This design was run with a modified .lib file in place of the original IHP SG13G2 PDK's. Gate delays, capacitances and power were changed (see the excerpt below), so these are not the results of the original IHP SG13G2. The PDK's .lef, .gds and wire RC files are unchanged.

<file path="src/rtl/vit_seq_pkg.sv">
// Shared state encoding and default widths for the Viterbi block sequencer.
package vit_seq_pkg;

  localparam int VS_DATA_W  = 32;
  localparam int VS_CTRL_W  = 32;
  localparam int VS_LEN_W   = 16;
  localparam int VS_TIMEOUT = 4096;

  typedef logic [2:0] seq_state_t;

  localparam seq_state_t S_IDLE  = 3'd0;
  localparam seq_state_t S_CTRL  = 3'd1;
  localparam seq_state_t S_FEED  = 3'd2;
  localparam seq_state_t S_DRAIN = 3'd3;
  localparam seq_state_t S_FIN   = 3'd4;

endpackage

</file>
<file path="src/rtl/vit_block_sequencer_if.sv">
// Host, upstream source and decoder-side channels of the block sequencer.
interface vit_block_sequencer_if
  import vit_seq_pkg::*;
#(
  parameter int DATA_W = VS_DATA_W,
  parameter int CTRL_W = VS_CTRL_W,
  parameter int LEN_W  = VS_LEN_W
) ();

  logic              cfg_start;
  logic [CTRL_W-1:0] cfg_ctrl;
  logic [LEN_W-1:0]  cfg_len;
  logic [LEN_W-1:0]  cfg_exp;

  logic              src_valid;
  logic [DATA_W-1:0] src_data;
  logic              src_ready;

  logic              m_ctrl_tvalid;
  logic [CTRL_W-1:0] m_ctrl_tdata;
  logic              m_ctrl_tlast;
  logic              m_ctrl_tready;

  logic              m_in_tvalid;
  logic [DATA_W-1:0] m_in_tdata;
  logic              m_in_tlast;
  logic              m_in_tready;

  logic              s_out_tvalid;
  logic              s_out_tdata;
  logic              s_out_tlast;
  logic              s_out_tready;

  logic              bit_valid;
  logic              bit_data;
  logic              busy;
  logic              done;
  logic              err_len;
  logic              err_timeout;
  logic [LEN_W-1:0]  out_count;

  // The sequencer itself
  modport master (
    input  cfg_start, cfg_ctrl, cfg_len, cfg_exp,
    input  src_valid, src_data,
    input  m_ctrl_tready, m_in_tready,
    input  s_out_tvalid, s_out_tdata, s_out_tlast,
    output src_ready,
    output m_ctrl_tvalid, m_ctrl_tdata, m_ctrl_tlast,
    output m_in_tvalid, m_in_tdata, m_in_tlast,
    output s_out_tready,
    output bit_valid, bit_data, busy, done, err_len, err_timeout, out_count
  );

  // Host, source and decoder around it
  modport slave (
    output cfg_start, cfg_ctrl, cfg_len, cfg_exp,
    output src_valid, src_data,
    output m_ctrl_tready, m_in_tready,
    output s_out_tvalid, s_out_tdata, s_out_tlast,
    input  src_ready,
    input  m_ctrl_tvalid, m_ctrl_tdata, m_ctrl_tlast,
    input  m_in_tvalid, m_in_tdata, m_in_tlast,
    input  s_out_tready,
    input  bit_valid, bit_data, busy, done, err_len, err_timeout, out_count
  );

endinterface

</file>
<file path="src/rtl/vit_seq_watchdog.sv">
// Idle-cycle counter: expires after TIMEOUT consecutive enabled cycles without a clear.
module vit_seq_watchdog
  import vit_seq_pkg::*;
#(
  parameter int TIMEOUT = VS_TIMEOUT
) (
  input  logic clk,
  input  logic rst,
  input  logic i_clear,
  input  logic i_enable,
  output logic o_expire
);

  localparam int             CNT_W = (TIMEOUT > 1) ? $clog2(TIMEOUT) : 1;
  localparam logic [CNT_W-1:0] LIMIT = CNT_W'(TIMEOUT - 1);
  localparam logic [CNT_W-1:0] ONE   = CNT_W'(1);

  logic [CNT_W-1:0] r_cnt;

  // Holds at LIMIT so a stalled enable never wraps back to zero
  always_ff @(posedge clk or negedge rst) begin
    if (!rst) begin
      r_cnt <= '0;
    end else if (i_clear) begin
      r_cnt <= '0;
    end else if (i_enable && (r_cnt != LIMIT)) begin
      r_cnt <= r_cnt + ONE;
    end
  end

  assign o_expire = i_enable && (r_cnt == LIMIT);

endmodule

</file>
<file path="src/rtl/vit_block_sequencer.sv">
// Drives one decoding block through the decoder: control word, cfg_len input words,
// then drains decoded bits until output tlast, reporting count and error flags.
module vit_block_sequencer
  import vit_seq_pkg::*;
#(
  parameter int DATA_W  = VS_DATA_W,
  parameter int CTRL_W  = VS_CTRL_W,
  parameter int LEN_W   = VS_LEN_W,
  parameter int TIMEOUT = VS_TIMEOUT
) (
  input  logic                  clk,
  input  logic                  rst,
  vit_block_sequencer_if.master bus
);

  localparam logic [LEN_W-1:0] LEN_ONE = LEN_W'(1);

  function automatic logic [LEN_W-1:0] sat_inc(input logic [LEN_W-1:0] v);
    return (&v) ? v : v + LEN_ONE;
  endfunction

  seq_state_t        r_state;
  seq_state_t        w_state_nxt;
  logic [CTRL_W-1:0] r_ctrl;
  logic [LEN_W-1:0]  r_len;
  logic [LEN_W-1:0]  r_exp;
  logic [LEN_W-1:0]  r_in_cnt;
  logic [LEN_W-1:0]  r_out_cnt;
  logic [LEN_W-1:0]  w_out_cnt_nxt;
  logic              r_bit_valid;
  logic              r_bit_data;
  logic              r_err_len;
  logic              r_err_timeout;
  logic              w_ctrl;
  logic              w_feed;
  logic              w_drain;
  logic              w_start;
  logic              w_ctrl_hs;
  logic              w_in_hs;
  logic              w_in_last;
  logic              w_out_hs;
  logic              w_out_last;
  logic              w_wd_clear;
  logic              w_wd_enable;
  logic              w_expire;
  logic              w_timeout;
  logic [DATA_W-1:0] w_in_data;

  assign w_ctrl  = (r_state == S_CTRL);
  assign w_feed  = (r_state == S_FEED);
  assign w_drain = (r_state == S_DRAIN);

  assign w_start       = (r_state == S_IDLE) && bus.cfg_start && (bus.cfg_len != '0);
  assign w_ctrl_hs     = w_ctrl && bus.m_ctrl_tready;
  assign w_in_hs       = w_feed && bus.src_valid && bus.m_in_tready;
  assign w_in_last     = w_feed && (r_in_cnt == (r_len - LEN_ONE));
  assign w_out_hs      = (w_feed || w_drain) && bus.s_out_tvalid;
  assign w_out_last    = w_out_hs && bus.s_out_tlast;
  assign w_out_cnt_nxt = sat_inc(r_out_cnt);
  assign w_in_data     = bus.src_data;

  // A handshake on the expiring cycle counts as activity, so it wins over the abort
  assign w_timeout   = w_expire && !w_in_hs && !w_out_hs;
  assign w_wd_enable = w_feed || w_drain;
  assign w_wd_clear  = w_in_hs || w_out_hs || (w_state_nxt != r_state);

  vit_seq_watchdog #(
    .TIMEOUT (TIMEOUT)
  ) u_watchdog (
    .clk      (clk),
    .rst      (rst),
    .i_clear  (w_wd_clear),
    .i_enable (w_wd_enable),
    .o_expire (w_expire)
  );

  always_comb begin
    w_state_nxt = r_state;
    case (r_state)
      S_IDLE:  if (w_start) w_state_nxt = S_CTRL;
      S_CTRL:  if (w_ctrl_hs) w_state_nxt = S_FEED;
      S_FEED: begin
        if (w_out_last || w_timeout) begin
          w_state_nxt = S_FIN;
        end else if (w_in_hs && w_in_last) begin
          w_state_nxt = S_DRAIN;
        end
      end
      S_DRAIN: if (w_out_last || w_timeout) w_state_nxt = S_FIN;
      S_FIN:   w_state_nxt = S_IDLE;
      default: w_state_nxt = S_IDLE;
    endcase
  end

  always_ff @(posedge clk or negedge rst) begin
    if (!rst) begin
      r_state       <= S_IDLE;
      r_in_cnt      <= '0;
      r_out_cnt     <= '0;
      r_bit_valid   <= 1'b0;
      r_bit_data    <= 1'b0;
      r_err_len     <= 1'b0;
      r_err_timeout <= 1'b0;
    end else begin
      r_state     <= w_state_nxt;
      r_bit_valid <= w_out_hs;
      if (w_out_hs) begin
        r_bit_data <= bus.s_out_tdata;
      end
      if (w_start) begin
        r_in_cnt      <= '0;
        r_out_cnt     <= '0;
        r_err_len     <= 1'b0;
        r_err_timeout <= 1'b0;
      end else begin
        if (w_in_hs) begin
          r_in_cnt <= r_in_cnt + LEN_ONE;
        end
        if (w_out_hs) begin
          r_out_cnt <= w_out_cnt_nxt;
        end
        // The tlast beat is part of the count being judged
        if (w_out_last && (w_out_cnt_nxt != r_exp)) begin
          r_err_len <= 1'b1;
        end
        if (w_timeout) begin
          r_err_timeout <= 1'b1;
        end
      end
    end
  end

  // Block parameters captured at start; only observed outside IDLE
  always_ff @(posedge clk) begin
    if (w_start) begin
      r_ctrl <= bus.cfg_ctrl;
      r_len  <= bus.cfg_len;
      r_exp  <= bus.cfg_exp;
    end
  end

  assign bus.m_ctrl_tvalid = w_ctrl;
  assign bus.m_ctrl_tdata  = w_ctrl ? r_ctrl : '0;
  assign bus.m_ctrl_tlast  = w_ctrl;

  assign bus.m_in_tvalid = w_feed && bus.src_valid;
  assign bus.m_in_tdata  = w_feed ? w_in_data : '0;
  assign bus.m_in_tlast  = w_in_last;
  assign bus.src_ready   = w_feed && bus.m_in_tready;

  assign bus.s_out_tready = w_feed || w_drain;

  assign bus.bit_valid   = r_bit_valid;
  assign bus.bit_data    = r_bit_data;
  assign bus.busy        = (r_state != S_IDLE);
  assign bus.done        = (r_state == S_FIN);
  assign bus.err_len     = r_err_len;
  assign bus.err_timeout = r_err_timeout;
  assign bus.out_count   = r_out_cnt;

endmodule

</file>
<file path="src/flat_wrapper.sv">
// flat-port wrapper written by rule: the top's interface ports become plain ports
module vit_block_sequencer_flat import vit_seq_pkg::*;
#(
  parameter int DATA_W  = VS_DATA_W,
  parameter int CTRL_W  = VS_CTRL_W,
  parameter int LEN_W   = VS_LEN_W,
  parameter int TIMEOUT = VS_TIMEOUT
)
  (clk, rst, bus_cfg_start, bus_cfg_ctrl, bus_cfg_len, bus_cfg_exp, bus_src_valid, bus_src_data, bus_m_ctrl_tready, bus_m_in_tready, bus_s_out_tvalid, bus_s_out_tdata, bus_s_out_tlast, bus_src_ready, bus_m_ctrl_tvalid, bus_m_ctrl_tdata, bus_m_ctrl_tlast, bus_m_in_tvalid, bus_m_in_tdata, bus_m_in_tlast, bus_s_out_tready, bus_bit_valid, bus_bit_data, bus_busy, bus_done, bus_err_len, bus_err_timeout, bus_out_count);
  vit_block_sequencer_if #(.DATA_W(DATA_W), .CTRL_W(CTRL_W), .LEN_W(LEN_W)) bus_i ();
  input  logic clk;
  input  logic rst;
  input wire logic [$bits(bus_i.cfg_start)-1:0] bus_cfg_start;
  input wire logic [$bits(bus_i.cfg_ctrl)-1:0] bus_cfg_ctrl;
  input wire logic [$bits(bus_i.cfg_len)-1:0] bus_cfg_len;
  input wire logic [$bits(bus_i.cfg_exp)-1:0] bus_cfg_exp;
  input wire logic [$bits(bus_i.src_valid)-1:0] bus_src_valid;
  input wire logic [$bits(bus_i.src_data)-1:0] bus_src_data;
  input wire logic [$bits(bus_i.m_ctrl_tready)-1:0] bus_m_ctrl_tready;
  input wire logic [$bits(bus_i.m_in_tready)-1:0] bus_m_in_tready;
  input wire logic [$bits(bus_i.s_out_tvalid)-1:0] bus_s_out_tvalid;
  input wire logic [$bits(bus_i.s_out_tdata)-1:0] bus_s_out_tdata;
  input wire logic [$bits(bus_i.s_out_tlast)-1:0] bus_s_out_tlast;
  output wire logic [$bits(bus_i.src_ready)-1:0] bus_src_ready;
  output wire logic [$bits(bus_i.m_ctrl_tvalid)-1:0] bus_m_ctrl_tvalid;
  output wire logic [$bits(bus_i.m_ctrl_tdata)-1:0] bus_m_ctrl_tdata;
  output wire logic [$bits(bus_i.m_ctrl_tlast)-1:0] bus_m_ctrl_tlast;
  output wire logic [$bits(bus_i.m_in_tvalid)-1:0] bus_m_in_tvalid;
  output wire logic [$bits(bus_i.m_in_tdata)-1:0] bus_m_in_tdata;
  output wire logic [$bits(bus_i.m_in_tlast)-1:0] bus_m_in_tlast;
  output wire logic [$bits(bus_i.s_out_tready)-1:0] bus_s_out_tready;
  output wire logic [$bits(bus_i.bit_valid)-1:0] bus_bit_valid;
  output wire logic [$bits(bus_i.bit_data)-1:0] bus_bit_data;
  output wire logic [$bits(bus_i.busy)-1:0] bus_busy;
  output wire logic [$bits(bus_i.done)-1:0] bus_done;
  output wire logic [$bits(bus_i.err_len)-1:0] bus_err_len;
  output wire logic [$bits(bus_i.err_timeout)-1:0] bus_err_timeout;
  output wire logic [$bits(bus_i.out_count)-1:0] bus_out_count;
  assign bus_i.cfg_start = bus_cfg_start;
  assign bus_i.cfg_ctrl = bus_cfg_ctrl;
  assign bus_i.cfg_len = bus_cfg_len;
  assign bus_i.cfg_exp = bus_cfg_exp;
  assign bus_i.src_valid = bus_src_valid;
  assign bus_i.src_data = bus_src_data;
  assign bus_i.m_ctrl_tready = bus_m_ctrl_tready;
  assign bus_i.m_in_tready = bus_m_in_tready;
  assign bus_i.s_out_tvalid = bus_s_out_tvalid;
  assign bus_i.s_out_tdata = bus_s_out_tdata;
  assign bus_i.s_out_tlast = bus_s_out_tlast;
  assign bus_src_ready = bus_i.src_ready;
  assign bus_m_ctrl_tvalid = bus_i.m_ctrl_tvalid;
  assign bus_m_ctrl_tdata = bus_i.m_ctrl_tdata;
  assign bus_m_ctrl_tlast = bus_i.m_ctrl_tlast;
  assign bus_m_in_tvalid = bus_i.m_in_tvalid;
  assign bus_m_in_tdata = bus_i.m_in_tdata;
  assign bus_m_in_tlast = bus_i.m_in_tlast;
  assign bus_s_out_tready = bus_i.s_out_tready;
  assign bus_bit_valid = bus_i.bit_valid;
  assign bus_bit_data = bus_i.bit_data;
  assign bus_busy = bus_i.busy;
  assign bus_done = bus_i.done;
  assign bus_err_len = bus_i.err_len;
  assign bus_err_timeout = bus_i.err_timeout;
  assign bus_out_count = bus_i.out_count;
  vit_block_sequencer #(.DATA_W(DATA_W), .CTRL_W(CTRL_W), .LEN_W(LEN_W), .TIMEOUT(TIMEOUT)) u_core (.clk(clk), .rst(rst), .bus(bus_i));
endmodule
</file>
<file path="config.mk">
export PLATFORM = ihp-sg13g2
export DESIGN_NAME = vit_block_sequencer_flat
export DESIGN_NICKNAME = d
export VERILOG_FILES = /design/src/rtl/vit_seq_pkg.sv /design/src/rtl/vit_block_sequencer_if.sv /design/src/rtl/vit_seq_watchdog.sv /design/src/rtl/vit_block_sequencer.sv /design/src/flat_wrapper.sv
export SDC_FILE = /design/constraint.sdc
export NUM_CORES = 1
export LEC_CHECK = 0
export ABC_CLOCK_PERIOD_IN_PS = 1510
export BUFFER_PORTS_ARGS = -buffer_cell sg13g2_buf_4
export CAP_MARGIN = 20
export CORE_MARGIN = 20
export CORE_UTILIZATION = 57
export CTS_BUF_LIST = sg13g2_buf_4
export CTS_CLUSTER_SIZE = 4
export DETAILED_ROUTE_END_ITERATION = 12
export GPL_ROUTABILITY_DRIVEN = 0
export HOLD_SLACK_MARGIN = 0.1
export LIB_FILES = /design/modified/sg13g2_stdcell_typ_1p20V_25C.lib
export MAX_ROUTING_LAYER = Metal4
export PLACE_DENSITY = 0.95
export SLEW_MARGIN = 40
export SYNTH_ARGS = -nofsm -noshare
export SYNTH_HDL_FRONTEND = slang
export SYNTH_SLANG_ARGS = --single-unit
</file>
<file path="constraint.sdc">
create_clock -name clk -period 1.51 [get_ports clk]
set_input_delay 0.302 -clock clk [delete_from_list [all_inputs] [get_ports clk]]
set_output_delay 0.302 -clock clk [all_outputs]
set_load 0.005 [all_outputs]
</file>
<file path="ihp-sg13g2_excerpts/config.mk">
# Some lines of ihp-sg13g2/config.mk
# A value set with ?= is a default, which the design's own settings replace.
export DONT_USE_CELLS += \
sg13g2_lgcp_1 \
sg13g2_sighold \
sg13g2_slgcp_1 \
sg13g2_dfrbp_2
export CORE_MARGIN ?= 17.5
export PLACE_DENSITY ?= 0.65
export MIN_ROUTING_LAYER    ?= Metal2
export MAX_ROUTING_LAYER    ?= Metal5
</file>
<file path="ihp-sg13g2_excerpts/tech.lef">
# Some lines of ihp-sg13g2/lef/sg13g2_tech.lef
LAYER Metal2
  TYPE ROUTING ;
  DIRECTION VERTICAL ;
  PITCH 0.48 ;
  WIDTH 0.20 ;
END Metal2
LAYER Metal3
  TYPE ROUTING ;
  DIRECTION HORIZONTAL ;
  PITCH 0.42 ;
  WIDTH 0.20 ;
END Metal3
LAYER Metal4
  TYPE ROUTING ;
  DIRECTION VERTICAL ;
  PITCH 0.48 ;
  WIDTH 0.20 ;
END Metal4
LAYER Metal5
  TYPE ROUTING ;
  DIRECTION HORIZONTAL ;
  PITCH 0.42 ;
  WIDTH 0.20 ;
END Metal5
# Some lines of ihp-sg13g2/lef/sg13g2_stdcell.lef
SITE CoreSite
  CLASS CORE ;
  SIZE 0.48 BY 3.78 ;
END CoreSite
</file>
<file path="ihp-sg13g2_excerpts/setRC.tcl">
# Some lines of ihp-sg13g2/setRC.tcl
# kohm/um and pF/um, for estimates until the routed wires are extracted.
set_layer_rc -layer Metal2 -resistance 2.53519E-03 -capacitance 1.69121E-04
set_layer_rc -layer Metal3 -resistance 1.54329E-03 -capacitance 1.82832E-04
set_layer_rc -layer Metal4 -resistance 6.31424E-04 -capacitance 1.66454E-04
set_layer_rc -layer Metal5 -resistance 6.84051E-04 -capacitance 8.57431E-05
set_wire_rc -signal -resistance 2.07259E-03 -capacitance 1.73072E-04
set_wire_rc -clock -resistance 2.48603E-03 -capacitance 1.44812E-04
</file>
<file path="ihp-sg13g2_excerpts/modified/cells.lib">
/* modified .lib (not the original values) */
/* An excerpt, not the whole library; the values are the modified ones that the flow read. It holds,
   for a selection of cell families, the type with the most total area after synthesis of the first
   run. Some cells of the worst setup path after synthesis of the first run are included. Some of
   that path's arcs have their delay table, with only the index points near the path's slews and
   loads. Further tables are examples, with their first few index points only. Everything else is
   left out. */
/* /design/modified/sg13g2_stdcell_typ_1p20V_25C.lib (modified) */
library (sg13g2_stdcell_typ_1p20V_25C) {
  delay_model : table_lookup;
  capacitive_load_unit (1,pf);
  leakage_power_unit : "1pW";
  time_unit : "1ns";
  voltage_unit : "1V";
  input_threshold_pct_fall : 50;
  input_threshold_pct_rise : 50;
  nom_voltage : 1.2;
  output_threshold_pct_fall : 50;
  output_threshold_pct_rise : 50;
  slew_lower_threshold_pct_fall : 20;
  slew_lower_threshold_pct_rise : 20;
  slew_upper_threshold_pct_fall : 80;
  slew_upper_threshold_pct_rise : 80;
  power_lut_template (POWER_7x7ds1) {
    variable_1 : input_transition_time;
    variable_2 : total_output_net_capacitance;
  }
  lu_table_template (TIMING_DELAY_7x7ds1) {
    variable_1 : input_net_transition;
    variable_2 : total_output_net_capacitance;
  }
  power_lut_template (passive_POWER_7x1ds1) {
    variable_1 : input_transition_time;
  }
  cell (sg13g2_a21oi_1) {
    area : 9.072;
    cell_leakage_power : 164.847;
    pin (Y) {
      direction : "output";
      function : "!((A1*A2)+B1)";
      timing () {
        related_pin : "A1";
        timing_sense : negative_unate;
        timing_type : combinational;
        cell_rise (TIMING_DELAY_7x7ds1) {
          index_1 ("0.0186, 0.0966");
          index_2 ("0.001, 0.0234, 0.039");
          values ( \
            "0.0281461, 0.107222, 0.161242", \
            "0.0435887, 0.126697, 0.180971" \
          );
        }
      }
    }
    pin (A1) {
      direction : "input";
      capacitance : 0.00331531;
    }
    pin (A2) {
      direction : "input";
      capacitance : 0.00335444;
    }
    pin (B1) {
      direction : "input";
      capacitance : 0.00316612;
    }
  }
  cell (sg13g2_and2_1) {
    area : 9.072;
    cell_leakage_power : 170.636;
    pin (X) {
      direction : "output";
      function : "(A*B)";
      timing () {
        related_pin : "A";
        timing_sense : positive_unate;
        timing_type : combinational;
        cell_rise (TIMING_DELAY_7x7ds1) {
          index_1 ("0.0186, 0.0966");
          index_2 ("0.001, 0.0234, 0.039");
          values ( \
            "0.0583418, 0.118872, 0.157331", \
            "0.0866687, 0.148056, 0.186447" \
          );
        }
      }
      internal_power () {
        related_pin : "B";
        rise_power (POWER_7x7ds1) {
          index_1 ("0.0186, 0.0966, 0.174");
          index_2 ("0.001, 0.0234");
          values ( \
            "0.0107275, 0.01128", \
            "0.010389, 0.0108836", \
            "0.0103274, 0.0107397" \
          );
        }
      }
    }
    pin (A) {
      direction : "input";
      capacitance : 0.00254256;
    }
    pin (B) {
      direction : "input";
      capacitance : 0.00253612;
    }
  }
  cell (sg13g2_buf_1) {
    area : 7.2576;
    cell_leakage_power : 102.595;
    pin (X) {
      direction : "output";
      function : "A";
    }
    pin (A) {
      direction : "input";
      capacitance : 0.00228602;
    }
  }
  cell (sg13g2_buf_2) {
    area : 9.072;
    pin (X) {
      direction : "output";
      function : "A";
      timing () {
        related_pin : "A";
        timing_sense : positive_unate;
        timing_type : combinational;
        cell_fall (TIMING_DELAY_7x7ds1) {
          index_1 ("0.0186, 0.0966, 0.174");
          index_2 ("0.001, 0.0468");
          values ( \
            "0.0415124, 0.0833462", \
            "0.0661835, 0.108901", \
            "0.0824038, 0.126417" \
          );
        }
      }
    }
    pin (A) {
      direction : "input";
      capacitance : 0.00264545;
    }
  }
  cell (sg13g2_buf_4) {
    area : 14.5152;
    pin (X) {
      direction : "output";
      function : "A";
      timing () {
        related_pin : "A";
        timing_sense : positive_unate;
        timing_type : combinational;
        cell_fall (TIMING_DELAY_7x7ds1) {
          index_1 ("0.0186, 0.0966");
          index_2 ("0.001, 0.0936, 0.156");
          values ( \
            "0.0424623, 0.0861193, 0.1102", \
            "0.0678947, 0.112237, 0.136425" \
          );
        }
      }
    }
    pin (A) {
      direction : "input";
      capacitance : 0.00373917;
    }
  }
  cell (sg13g2_dfrbpq_1) {
    area : 48.9888;
    cell_leakage_power : 464.57;
    pin (Q) {
      direction : "output";
      function : "IQ";
      timing () {
        related_pin : "CLK";
        timing_sense : non_unate;
        timing_type : rising_edge;
        cell_fall (TIMING_DELAY_7x7ds1) {
          index_1 ("0.0186, 0.0966");
          index_2 ("0.001, 0.0234");
          values ( \
            "0.0879424, 0.119197", \
            "0.10938, 0.140706" \
          );
        }
      }
    }
    pin (CLK) {
      direction : "input";
      capacitance : 0.00235423;
      internal_power () {
        rise_power (passive_POWER_7x1ds1) {
          index_1 ("0.0186, 0.0966");
          values ( \
            "0.0133666, 0.0128992" \
          );
        }
      }
    }
    pin (D) {
      direction : "input";
      capacitance : 0.00120668;
    }
    pin (RESET_B) {
      direction : "input";
      capacitance : 0.00432366;
    }
    ff (IQ,IQN) {
      clear : "RESET_B'";
      clocked_on : "CLK";
      next_state : "D";
    }
  }
  cell (sg13g2_inv_1) {
    area : 5.4432;
    cell_leakage_power : 59.223;
    pin (Y) {
      direction : "output";
      function : "!(A)";
      timing () {
        related_pin : "A";
        timing_sense : negative_unate;
        timing_type : combinational;
        cell_rise (TIMING_DELAY_7x7ds1) {
          index_1 ("0.0186, 0.0966");
          index_2 ("0.001, 0.0234");
          values ( \
            "0.0164518, 0.0679175", \
            "0.0318667, 0.101903" \
          );
        }
      }
    }
    pin (A) {
      direction : "input";
      capacitance : 0.00286745;
    }
  }
  cell (sg13g2_mux2_1) {
    area : 18.144;
    cell_leakage_power : 310.387;
    pin (X) {
      direction : "output";
      function : "(!S*A0)+(S*A1)";
      timing () {
        related_pin : "A0";
        timing_sense : positive_unate;
        timing_type : combinational;
        cell_rise (TIMING_DELAY_7x7ds1) {
          index_1 ("0.0186, 0.0966, 0.174");
          index_2 ("0.001, 0.0234, 0.039");
          values ( \
            "0.0583219, 0.110455, 0.143224", \
            "0.0845385, 0.136917, 0.169757", \
            "0.102379, 0.155416, 0.188362" \
          );
        }
      }
      internal_power () {
        related_pin : "S";
        rise_power (POWER_7x7ds1) {
          index_1 ("0.0186, 0.0966, 0.174");
          index_2 ("0.001, 0.0234, 0.039");
          values ( \
            "0.0137967, 0.0143752, 0.014417", \
            "0.0136579, 0.014207, 0.0142958", \
            "0.0136104, 0.014052, 0.0141456" \
          );
        }
      }
    }
    pin (A0) {
      direction : "input";
      capacitance : 0.00316983;
    }
    pin (A1) {
      direction : "input";
      capacitance : 0.00328846;
    }
    pin (S) {
      direction : "input";
      capacitance : 0.00575735;
    }
  }
  cell (sg13g2_nand2_1) {
    area : 7.2576;
    cell_leakage_power : 60.1217;
    pin (Y) {
      direction : "output";
      function : "!(A*B)";
    }
    pin (A) {
      direction : "input";
      capacitance : 0.00239532;
    }
    pin (B) {
      direction : "input";
      capacitance : 0.00247184;
    }
  }
  cell (sg13g2_nand4_1) {
    area : 10.8864;
    pin (Y) {
      direction : "output";
      function : "!(A*B*C*D)";
      timing () {
        related_pin : "B";
        timing_sense : negative_unate;
        timing_type : combinational;
        cell_fall (TIMING_DELAY_7x7ds1) {
          index_1 ("0.174, 0.3294");
          index_2 ("0.001, 0.0234, 0.039");
          values ( \
            "0.0635448, 0.171377, 0.239488", \
            "0.0781924, 0.201755, 0.272709" \
          );
        }
      }
    }
    pin (A) {
      direction : "input";
      capacitance : 0.00238295;
    }
    pin (B) {
      direction : "input";
      capacitance : 0.00249858;
    }
    pin (C) {
      direction : "input";
      capacitance : 0.00251413;
    }
    pin (D) {
      direction : "input";
      capacitance : 0.00248945;
    }
  }
  cell (sg13g2_nor2_1) {
    area : 7.2576;
    cell_leakage_power : 100.337;
    pin (Y) {
      direction : "output";
      function : "!(A+B)";
    }
    pin (A) {
      direction : "input";
      capacitance : 0.00307109;
    }
    pin (B) {
      direction : "input";
      capacitance : 0.00294825;
    }
  }
  cell (sg13g2_nor3_1) {
    area : 9.072;
    pin (Y) {
      direction : "output";
      function : "!(A+B+C)";
      timing () {
        related_pin : "A";
        timing_sense : negative_unate;
        timing_type : combinational;
        cell_fall (TIMING_DELAY_7x7ds1) {
          index_1 ("0.0966, 0.174, 0.3294");
          index_2 ("0.001, 0.0234");
          values ( \
            "0.0525151, 0.111849", \
            "0.0689586, 0.143989", \
            "0.0915303, 0.192856" \
          );
        }
      }
    }
    pin (A) {
      direction : "input";
      capacitance : 0.00304109;
    }
    pin (B) {
      direction : "input";
      capacitance : 0.00305248;
    }
    pin (C) {
      direction : "input";
      capacitance : 0.00292775;
    }
  }
  cell (sg13g2_nor4_1) {
    area : 10.8864;
    pin (Y) {
      direction : "output";
      function : "!(A+B+C+D)";
      timing () {
        related_pin : "A";
        timing_sense : negative_unate;
        timing_type : combinational;
        cell_rise (TIMING_DELAY_7x7ds1) {
          index_1 ("0.0186, 0.0966, 0.174");
          index_2 ("0.001, 0.0234");
          values ( \
            "0.103124, 0.340516", \
            "0.125633, 0.363719", \
            "0.140631, 0.380904" \
          );
        }
      }
    }
    pin (A) {
      direction : "input";
      capacitance : 0.00301662;
    }
    pin (B) {
      direction : "input";
      capacitance : 0.00303303;
    }
    pin (C) {
      direction : "input";
      capacitance : 0.00300205;
    }
    pin (D) {
      direction : "input";
      capacitance : 0.00286092;
    }
  }
  cell (sg13g2_nor4_2) {
    area : 21.7728;
    pin (Y) {
      direction : "output";
      function : "!(A+B+C+D)";
      timing () {
        related_pin : "A";
        timing_sense : negative_unate;
        timing_type : combinational;
        cell_rise (TIMING_DELAY_7x7ds1) {
          index_1 ("0.0186, 0.0966");
          index_2 ("0.001, 0.0468");
          values ( \
            "0.0989716, 0.343641", \
            "0.121627, 0.366787" \
          );
        }
      }
    }
    pin (A) {
      direction : "input";
      capacitance : 0.00581647;
    }
    pin (B) {
      direction : "input";
      capacitance : 0.00577433;
    }
    pin (C) {
      direction : "input";
      capacitance : 0.00572878;
    }
    pin (D) {
      direction : "input";
      capacitance : 0.00558931;
    }
  }
  cell (sg13g2_o21ai_1) {
    area : 9.072;
    cell_leakage_power : 105.111;
    pin (Y) {
      direction : "output";
      function : "!((A1+A2)*B1)";
      timing () {
        related_pin : "A1";
        timing_sense : negative_unate;
        timing_type : combinational;
        cell_rise (TIMING_DELAY_7x7ds1) {
          index_1 ("0.0186, 0.0966, 0.174");
          index_2 ("0.001, 0.0234, 0.039");
          values ( \
            "0.0447838, 0.14983, 0.221759", \
            "0.0638834, 0.171541, 0.24366", \
            "0.0763023, 0.190123, 0.262505" \
          );
        }
      }
    }
    pin (A1) {
      direction : "input";
      capacitance : 0.00300068;
    }
    pin (A2) {
      direction : "input";
      capacitance : 0.00297313;
    }
    pin (B1) {
      direction : "input";
      capacitance : 0.00285657;
    }
  }
  cell (sg13g2_or4_1) {
    area : 14.5152;
    cell_leakage_power : 122.868;
    pin (X) {
      direction : "output";
      function : "(A+B+C+D)";
      timing () {
        related_pin : "A";
        timing_sense : positive_unate;
        timing_type : combinational;
        cell_rise (TIMING_DELAY_7x7ds1) {
          index_1 ("0.0186, 0.0966, 0.174");
          index_2 ("0.001, 0.0234");
          values ( \
            "0.0452585, 0.091918", \
            "0.0741221, 0.120679", \
            "0.0940673, 0.141452" \
          );
        }
      }
    }
    pin (A) {
      direction : "input";
      capacitance : 0.00207028;
    }
    pin (B) {
      direction : "input";
      capacitance : 0.00199772;
    }
    pin (C) {
      direction : "input";
      capacitance : 0.00197151;
    }
    pin (D) {
      direction : "input";
      capacitance : 0.00190583;
    }
  }
  cell (sg13g2_tiehi) {
    area : 7.2576;
    cell_leakage_power : 44.7109;
    pin (L_HI) {
      direction : "output";
      function : "1";
    }
  }
  cell (sg13g2_xnor2_1) {
    area : 14.5152;
    cell_leakage_power : 208.401;
    pin (Y) {
      direction : "output";
      function : "!(A^B)";
      timing () {
        related_pin : "A";
        timing_sense : non_unate;
        timing_type : combinational;
        cell_rise (TIMING_DELAY_7x7ds1) {
          index_1 ("0.0186, 0.0966, 0.174");
          index_2 ("0.001, 0.0234");
          values ( \
            "0.0462367, 0.158453", \
            "0.0696471, 0.185796", \
            "0.0841901, 0.209412" \
          );
        }
      }
    }
    pin (A) {
      direction : "input";
      capacitance : 0.00522826;
    }
    pin (B) {
      direction : "input";
      capacitance : 0.00473213;
    }
  }
}
</file>
# results with the modified .lib
# ---- After elaboration in Yosys (flattened, before gate mapping)
# Cells that the tools add are included.
dict set report word_totals {
  reg_bits 115
  in_bits 105
  elab_cells 73
}
dict set report classes {
  n_addsub 4
  eq_ne 9
  n_mux 19
  n_reduce_logical 30
}
# cell n
set op_table {}
lappend op_table {{$mux W16} 5}
lappend op_table {{$mux W32} 2}
lappend op_table {{$add A16 B1 Y16 const B} 2}
lappend op_table {{$mux W12} 2}
lappend op_table {{$eq A16 B16 Y1} 1}
lappend op_table {{$ne A16 B16 Y1} 1}
lappend op_table {{$reduce_and A16 Y1} 1}
lappend op_table {{$reduce_bool A16 Y1} 1}
lappend op_table {{$sub A16 B1 Y16 const B} 1}
lappend op_table {{$logic_and A1 B1 Y1} 15}
lappend op_table {{$mux W3} 5}
lappend op_table {{$add A12 B1 Y12 const B} 1}
lappend op_table {{$eq A12 B12 Y1 const B} 1}
lappend op_table {{$ne A12 B12 Y1 const B} 1}
lappend op_table {{$pmux W3 S4} 1}
lappend op_table {{$reduce_bool A2 Y1} 5}
lappend op_table {{$eq A3 B2 Y1 const B} 2}
lappend op_table {{$logic_or A1 B1 Y1} 4}
lappend op_table {{$mux W1} 4}
lappend op_table {{$eq A3 B1 Y1 const B} 1}
lappend op_table {{$eq A3 B3 Y1 const B} 1}
lappend op_table {{$logic_not A3 Y1} 1}
lappend op_table {{$ne A3 B3 Y1} 1}
lappend op_table {{$reduce_bool A3 Y1} 1}
lappend op_table {{$logic_not A1 Y1} 2}

# ---- Longest topological paths before layout
# Gate-level depths: netlist of the first run.
dict set report depth {
  depth_word 12
  depth_mapped 12
}

# ---- Cells and area by module
# Synthesis of the first run repeated with hierarchy kept, for this count alone.
dict set report unflattened {
  hier_cells 711
  hier_area_um2 12099.9
}
# module instances cells_each area_each_um2
set by_module_without_submodules {}
lappend by_module_without_submodules {vit_block_sequencer 1 640 10931.5}
lappend by_module_without_submodules {vit_seq_watchdog 1 71 1168.5}

# ---- Worst setup path after synthesis of the first run
# No wires, ideal clock.
dict set report synth_path {
  path_type {flip-flop to output port}
  from {reg u_core.r_len[1]}
  to {out bus_m_in_tlast}
  arrival_ps 797
  path_slack_ps 411
  path_stages_with_launch 8
  path_buffers 2
  path_cell_list {dfrbpq_1 buf_4 nor4_2 nand4_1 buf_2 nor4_1 nor3_1 nor4_1}
}
dict set report synth_via {
  elab_chain_len 3
}
# element line_no
set synth_lines {}
lappend synth_lines {{start, declared} vit_block_sequencer.sv:25} ;# logic [LEN_W-1:0] r_len;
lappend synth_lines {{start signal, assigned} vit_block_sequencer.sv:137} ;# r_len <= bus.cfg_len;
lappend synth_lines {{$sub A16 B1 Y16} vit_block_sequencer.sv:56} ;# assign w_in_last = w_feed && (r_in_cnt == (r_len - LEN_ONE));
lappend synth_lines {{$eq A16 B16 Y1} vit_block_sequencer.sv:56}
lappend synth_lines {{$logic_and A1 B1 Y1} vit_block_sequencer.sv:56}
lappend synth_lines {{end, declared} flat_wrapper.sv:30} ;# output wire logic [$bits(bus_i.m_in_tlast)-1:0] bus_m_in_tlast;
# Every way passes these cells.

# ---- Worst setup path after layout of the first run
dict set report layout_path {
  from {reg u_core.r_len[0]}
  to {out bus_m_in_tlast}
}
# The elaborated chain is that of the path after synthesis.

# ---- Use of the excerpt's cells after synthesis of the first run
# lib_cell n area_um2
set synth_cells_by_type {}
lappend synth_cells_by_type {dfrbpq_1 115 5633.7}
lappend synth_cells_by_type {mux2_1 67 1215.6}
lappend synth_cells_by_type {and2_1 82 743.9}
lappend synth_cells_by_type {nor2_1 53 384.7}
lappend synth_cells_by_type {xnor2_1 26 377.4}
lappend synth_cells_by_type {o21ai_1 30 272.2}
lappend synth_cells_by_type {buf_1 37 268.5}
lappend synth_cells_by_type {nand2_1 37 268.5}
lappend synth_cells_by_type {a21oi_1 29 263.1}
lappend synth_cells_by_type {nor3_1 23 208.7}
lappend synth_cells_by_type {nand4_1 18 196.0}
lappend synth_cells_by_type {nor4_1 16 174.2}
lappend synth_cells_by_type {inv_1 25 136.1}
lappend synth_cells_by_type {buf_2 12 108.9}
lappend synth_cells_by_type {or4_1 6 87.1}
lappend synth_cells_by_type {buf_4 5 72.6}
lappend synth_cells_by_type {nor4_2 3 65.3}
lappend synth_cells_by_type {tiehi 1 7.3}
lappend synth_cells_by_type {{types not in the excerpt (15)} 116 1371.5}
lappend synth_cells_by_type {{all cells} 701 11855.1}

# ---- Slew, load and delay along the worst setup path after synthesis of the first run
# No wires, ideal clock.
dict set report synth_launch {
  path_type {flip-flop to output port}
  launch_clk_at_ns 0.0000
}
# lib_cell arc edges input_transition_ns load_cap_pF arc_delay_ns
set synth_arcs {}
lappend synth_arcs {dfrbpq_1 {CLK to Q} {rise to fall} 0.0000 0.0036 0.0864}
lappend synth_arcs {buf_4 {A to X} {fall to fall} 0.0125 0.0209 0.0498}
lappend synth_arcs {nor4_2 {A to Y} {fall to rise} 0.0208 0.0185 0.1931}
lappend synth_arcs {nand4_1 {B to Y} {rise to fall} 0.1910 0.0026 0.0730}
lappend synth_arcs {buf_2 {A to X} {fall to fall} 0.0486 0.0150 0.0639}
lappend synth_arcs {nor4_1 {A to Y} {fall to rise} 0.0251 0.0030 0.1262}
lappend synth_arcs {nor3_1 {A to Y} {rise to fall} 0.1033 0.0060 0.0676}
lappend synth_arcs {nor4_1 {C to Y} {fall to rise} 0.0444 0.0050 0.1364}
dict set report synth_capture {
  arrival_ns 0.7965
  required_time_ns 1.2080
  path_slack_ns 0.4115
}

# results with the modified .lib
==> impl_metrics.py, run 1 <==
metrics = {
    "logic_synthesis": {
        "synth-seq-area-share_pct": 47.5,
        "synthCells": 701,
        "synth-compound-area-share_pct": 6.59,
        "synth_simple_gate_area_share_pct": 24.6,
        "ys_ff_latch": 115,
        "avgSynthCellArea_sq_um": 16.9,
        "synth_area_sq_um": 11900,
        "synthMuxAreaShare_pct": 10.3,
        "synth_xor_area_share_pct": 5.63,
        "synth_comb_area_leader": "simple AND/OR/NAND/NOR gates",
        "synthFlopType": "dfrbpq_1",
        "yosysWarnings": 1,
        "ys_types": 33,
    },
    "final_layout": {
        "syn2layout_area_growth_pct": 34.6,
        "ff_latch_area_sq_um": 5630,
        "stdcell_count": 1022,
        "design_area_sq_um": 16000,
        "diodes": 0,
        "fin_util_pct": 79.3,
        "multiInputGateArea_sq_um": 5670,
        "fillers": 791,
        "drive_gt1_share_pct": 26.3,
        "fin_nets": 1116,
        "layout_commonest_cell": "buf_4",
        "mostFrequentLayoutCells": "buf_4 (246), dfrbpq_1 (115), and2_1 (82)",
    },
    "global_routing": {
        "antenna_found_initial": 0,
        "grt_max_degree": 17,
        "grt_pass1_wl_um": 42000,
        "grt-ovfl-total": 0,
        "grt_pass1_vias": 5946,
        "groute.usage.overall_pct": 15.2,
    },
    "clock_tree": {
        "clkLatencyLatePin_ns": 0.24,
        "cts_sinks": 115,
        "cts_root_buf": "buf_4",
        "numCtsBuffers": 49,
        "clkSlewWorstSetupHoldPaths_ns": 0.03,
        "tritoncts": "done",
        "htreeDepth": 5,
        "cts_buffer_depth": 3,
        "postCtsHoldBufs": 0,
    },
    "timing": {
        "worst_pin_slew_ns": 0.314,
        "finalHoldViolCount": 0,
        "fin_setup_tns_ns": 0,
        "period_minus_slack_ns": 1.45,
        "drv_fanout": 1,
        "hold-worst-slack_ns": 0.157,
        "relSlewSlack_pct": 87.5,
        "setup_viol": 0,
        "max_freq_mhz": 688,
        "finalCritPeriodShare_pct": 96.3,
        "skew_ns": 0.00970,
        "drv_slew": 0,
        "setup_ws_ns": 0.0563,
    },
    "routing": {
        "dr_total_vias": 5857,
        "wl_per_cell_um": 27.2,
        "ant_nets": 0,
        "dr.pass1.iters": 5,
        "drtIter0Drc": 269,
        "wl_um": 27800,
        "drc_errors": 0,
        "viasPerCell": 5.73,
    },
    "floorplanning": {
        "die_h_um": 184,
        "num_io_pins": 197,
        "rows": 37,
        "start_util_pct": 58.9,
        "n_tap_cell": 0,
        "die_width_um": 184,
        "core_sq_um": 20100,
        "die-area_sq_um": 33900,
    },
    "setup_path": {
        "critPathArrivalTime_ns": 1.15,
        "cp_common_cell": "nor4_2",
        "critPathRequiredTime_ns": 1.21,
        "slowest_stage": "nor4_2",
        "endpoint_kind": "output pin",
        "crit_chain": "nor4_2, nand4_1, buf_2, nor4_2, nor3_2, nor4_2, buf_4",
        "path_class": "reg -> out",
        "crit_path_max_fanout": 7,
        "critical_path.max_stage_delay_ns": 0.16,
        "startpoint_type": "register",
    },
    "placement": {
        "dp_slack_ns": 0.217,
        "place_inst": 956,
        "dpl_cell_area_sq_um": 15100,
        "dp_hpwl_um": 22200,
        "numPortBuffers": 196,
    },
    "job": {
        "maxCapViolCount": 0,
    },
    "pwr": {
        "peakVddDrop_uv": 11300,
        "p_total_mw": 13.9,
        "p_per_area_nw_per_um2": 871,
        "p_leak_nw": 348,
    },
    "status": {
        "failed_checks": "max-fanout violations",
        "outcome": "finished, violations left",
    },
    "hold_path": {
        "hold_class": "in -> reg",
    },
}
[layout make-up]
| class | count | area share (%) |
|---|---|---|
| inverter | 25 | 0.853 |
| sequential | 115 | 35.3 |
| tie | 64 | 2.91 |
| clock buffer | 49 | 4.46 |
| multi-input combinational | 504 | 35.5 |
| timing repair buffer | 252 | 20.5 |
| clock inverter | 13 | 0.443 |
[worst max-delay path: cells and delay by family (launching register included)]
kind                   cells  cell delay [ns]
flip-flops                 1             0.13
AND/OR/NAND/NOR            5             0.61
buffers and inverters      2             0.17
[routing by layer]
layer	up-vias	global-route usage, %	wire length, um
Metal1	3061	-	-
Metal4	0	0	895
Metal3	169	17.7	12900
Metal5	-	-	0
Metal2	2627	27.1	14000
[cells in the mapped netlist (23+ instances only)]
library cell,instances,area (sq um)
nor2_1,53,385
nor3_1,23,209
xnor2_1,26,377
nand2_1,37,269
inv_1,25,136
dfrbpq_1,115,5630
nand3_1,27,245
o21ai_1,30,272
and2_1,82,744
a21oi_1,29,263
buf_1,37,269
mux2_1,67,1220
[power breakdown]
part           total [mW]  internal [mW]  switching (mW)
Clock                2.40           1.57           0.825
Sequential           7.27           6.65           0.626
Combinational        4.22           2.79            1.43
Total                13.9           11.0            2.88
[state kept, by name (all words and copies together) (netlist names)]
register                 count
u_core.r_in_cnt             16
u_core.bus.bit_data          1
u_core.bus.err_len           1
u_core.r_len                16
u_core.r_ctrl               32
u_core.bus.err_timeout       1
u_core.u_watchdog.r_cnt     12
u_core.bus.out_count        16
u_core.r_exp                16
u_core.bus.bit_valid         1
u_core.r_state               3
[cell families (layout without fill, tap and decap cells)]
family,count (synthesis),in the layout
AND/OR/NAND/NOR,313,313
flip-flops,115,115
buffers and inverters,81,339
AO/OA/AOI/OAI,78,78
multiplexers,67,67
XOR/XNOR,46,46
other,1,64
[timing repair]
action | in CTS | in global routing
gates resized for setup | 1 | 11
setup buffers | 2 | 2
endpoints found under the setup margin | 1 | 1
pin swaps | 1 | 4
[worst paths after layout]
check | start | end | cells past startpoint | slack, ns
setup / recovery | u_core.r_len[0] | bus_m_in_tlast | 7 | 0.06
min in group asynchronous | rst | u_core.bus.out_count[6] | 1 | 0.19
hold / removal | bus_cfg_len[6] | u_core.r_len[6] | 3 | 0.16
setup reg to reg | u_core.bus.out_count[6] | u_core.bus.err_len | 8 | 0.30
max in group asynchronous | rst | u_core.r_in_cnt[10] | 4 | 0.94
hold reg to reg | u_core.u_watchdog.r_cnt[11] | u_core.u_watchdog.r_cnt[11] | 2 | 0.17
Power figures use the tool's default switching activity.
==> inputs of run 2 (changes only) <==
--- a/config.mk
+++ b/config.mk
@@ -8,7 +8,7 @@
 export ABC_CLOCK_PERIOD_IN_PS = 1510
 export BUFFER_PORTS_ARGS = -buffer_cell sg13g2_buf_4
 export CAP_MARGIN = 20
-export CORE_MARGIN = 20
+export CORE_MARGIN = 18
 export CORE_UTILIZATION = 57
 export CTS_BUF_LIST = sg13g2_buf_4
 export CTS_CLUSTER_SIZE = 4
# results with the modified .lib
==> run 2 against run 1 <==
  * The flow still finishes with violations (max-fanout violations)
  * Sequential share of layout area about the same
  * Power grew 0.58%
  * Critical path depth up 2
  * Final cell count increased by 0.20%
  * Critical path type unchanged
  * Largest power group unchanged
==> impl_metrics.py, run 2 (synthesized netlist as in run 1, its figures left out) <==
metrics = {
    "final_layout": {
        "layout_commonest_cell": "buf_4",
        "drive_gt1_share_pct": 26.0,
        "diodes": 0,
        "syn2layout_area_growth_pct": 34.8,
        "mostFrequentLayoutCells": "buf_4 (245), dfrbpq_1 (113), and2_1 (82)",
        "design_area_sq_um": 16000,
        "stdcell_count": 1024,
        "regMostFlops": "u_core.r_ctrl",
        "fin_nets": 1118,
        "largest_reg_flops": 32,
    },
    "timing": {
        "period_minus_slack_ns": 1.51,
        "finalHoldViolCount": 0,
        "finalCritPeriodShare_pct": 99.9,
        "hold-worst-slack_ns": 0.155,
        "relSlewSlack_pct": 87.9,
        "skew_ns": 0.0119,
        "max_freq_mhz": 663,
        "setup_ws_ns": 0.00183,
        "drv_fanout": 1,
        "setup_viol": 0,
        "worst_pin_slew_ns": 0.305,
        "drv_slew": 0,
    },
    "floorplanning": {
        "start_util_pct": 59.1,
        "die_h_um": 180,
        "die-area_sq_um": 32500,
        "core_sq_um": 20100,
        "die_width_um": 180,
        "n_tap_cell": 0,
        "num_io_pins": 197,
        "rows": 37,
    },
    "clock_tree": {
        "cts_root_buf": "buf_4",
        "clkLatencyLatePin_ns": 0.25,
        "clkSlewWorstSetupHoldPaths_ns": 0.03,
        "cts_sinks": 115,
        "cts_buffer_depth": 3,
        "postCtsHoldBufs": 0,
        "numCtsBuffers": 49,
        "htreeDepth": 5,
        "tritoncts": "done",
    },
    "routing": {
        "viasPerCell": 5.97,
        "drc_errors": 0,
        "wl_metal2_um": 14300,
        "drtIter0Drc": 498,
        "wl_um": 28400,
        "wl_metal4_um": 1700,
        "wl_per_cell_um": 27.7,
        "dr.pass1.iters": 5,
        "ant_nets": 0,
        "wl_metal3_um": 12400,
        "dr_total_vias": 6112,
    },
    "setup_path": {
        "critical_path.max_stage_delay_ns": 0.14,
        "slowest_stage": "nor4_2",
        "critical_path.top_delay_family": "simple AND/OR/NAND/NOR gates",
        "crit_chain": "nor4_2, buf_2, nand4_1, buf_2, buf_1, o21ai_1, a22oi_1, nor4_2, buf_4",
        "critPathRequiredTime_ns": 1.21,
        "startpoint_type": "register",
        "critPathArrivalTime_ns": 1.21,
        "crit_path_max_fanout": 4,
        "endpoint_kind": "output pin",
        "path_class": "reg -> out",
        "path_buf_inv": 4,
        "r2r_slack_ns": 0.32,
    },
    "pwr": {
        "swShare_pct": 21.1,
        "p_leak_nw": 347,
        "p_sw_mw": 2.94,
        "p_per_area_nw_per_um2": 874,
        "power_frac_comb_pct": 30.7,
        "p_clk_share_pct": 17.4,
        "p_seq_share_pct": 51.9,
        "power.internal_mw": 11.0,
        "p_total_mw": 14.0,
        "peakVddDrop_uv": 9400,
    },
    "global_routing": {
        "antenna_found_initial": 0,
        "grt_pass1_wl_um": 42800,
        "grt_max_degree": 17,
        "grt-ovfl-total": 0,
        "grt_pass1_vias": 6115,
        "groute.usage.overall_pct": 15.7,
    },
    "placement": {
        "dpl_cell_area_sq_um": 15100,
        "place_inst": 956,
        "dp_slack_ns": 0.228,
        "numPortBuffers": 196,
        "dp_hpwl_um": 21400,
    },
    "job": {
        "maxCapViolCount": 0,
    },
    "hold_path": {
        "hold_class": "in -> reg",
    },
    "status": {
        "failed_checks": "max-fanout violations",
        "outcome": "finished, violations left",
    },
}
## run 2: changes by cell type in the layout (fill, tap and decap cells not counted), sizes merged
cell / change
buf: +2
## run 2: power by group through the flow
stage          Clock (mW)  Combinational (mW)  Sequential, mW
6_report             2.43                4.28            7.26
5_1_grt              2.60                4.58            7.37
3_5_place_dp            0                4.15            7.26
2_1_floorplan           0                2.83            6.99
4_1_cts              2.41                4.19            7.24
3_3_place_gp            0                4.04            7.23
## run 2: area by class of cell
| cell class | count | area, sq um |
|---|---|---|
| clock buffer | 49 | 711 |
| clock inverter | 13 | 70.8 |
| fill | 767 | 4090 |
| inverter | 25 | 136 |
| multi-input combinational | 504 | 5680 |
| sequential | 115 | 5640 |
| tie | 64 | 464 |
| timing repair buffer | 254 | 3290 |
## run 2: per-stage QoR
step                utilization [%]  setup TNS (ns)
global route                   79.6         -0.0762
floorplan                         -               0
finish                         79.6               0
CTS                            79.0               0
detailed placement             75.0               0
global placement               75.0               0
## run 2: repair_timing
action | CTS | global route
setup endpoints to repair | 1 | 1
pin swaps | 1 | 3
setup buffers | 3 | 3
resized for setup | 0 | 14
## run 2: routing by layer
layer,up-vias,share of wire (%),track usage [%]
Metal5,-,0,-
Metal4,0,6.0,0.301
Metal3,297,44,17.6
Metal2,2747,50,28.7
Metal1,3068,-,-
## run 2: path summary, 6_finish.rpt
check | startpoint | endpoint | depth (start not counted)
max | u_core.r_len[3] | bus_m_in_tlast | 9
min | bus_cfg_len[9] | u_core.r_len[9] | 3
max reg2reg | u_core.bus.out_count[6] | u_core.bus.err_len | 8
min reg2reg | u_core.bus.err_timeout | u_core.bus.err_timeout | 2
max in group asynchronous | rst | u_core.bus.bit_data | 4
min in group asynchronous | rst | u_core.r_in_cnt[10] | 1
## run 2: tightest hold or removal path, delay by kind of cell
kind / cells / cell delay (ns)
simple gates: 1 / 0.02
buf+inv: 1 / 0.04
compound gates: 1 / 0.03
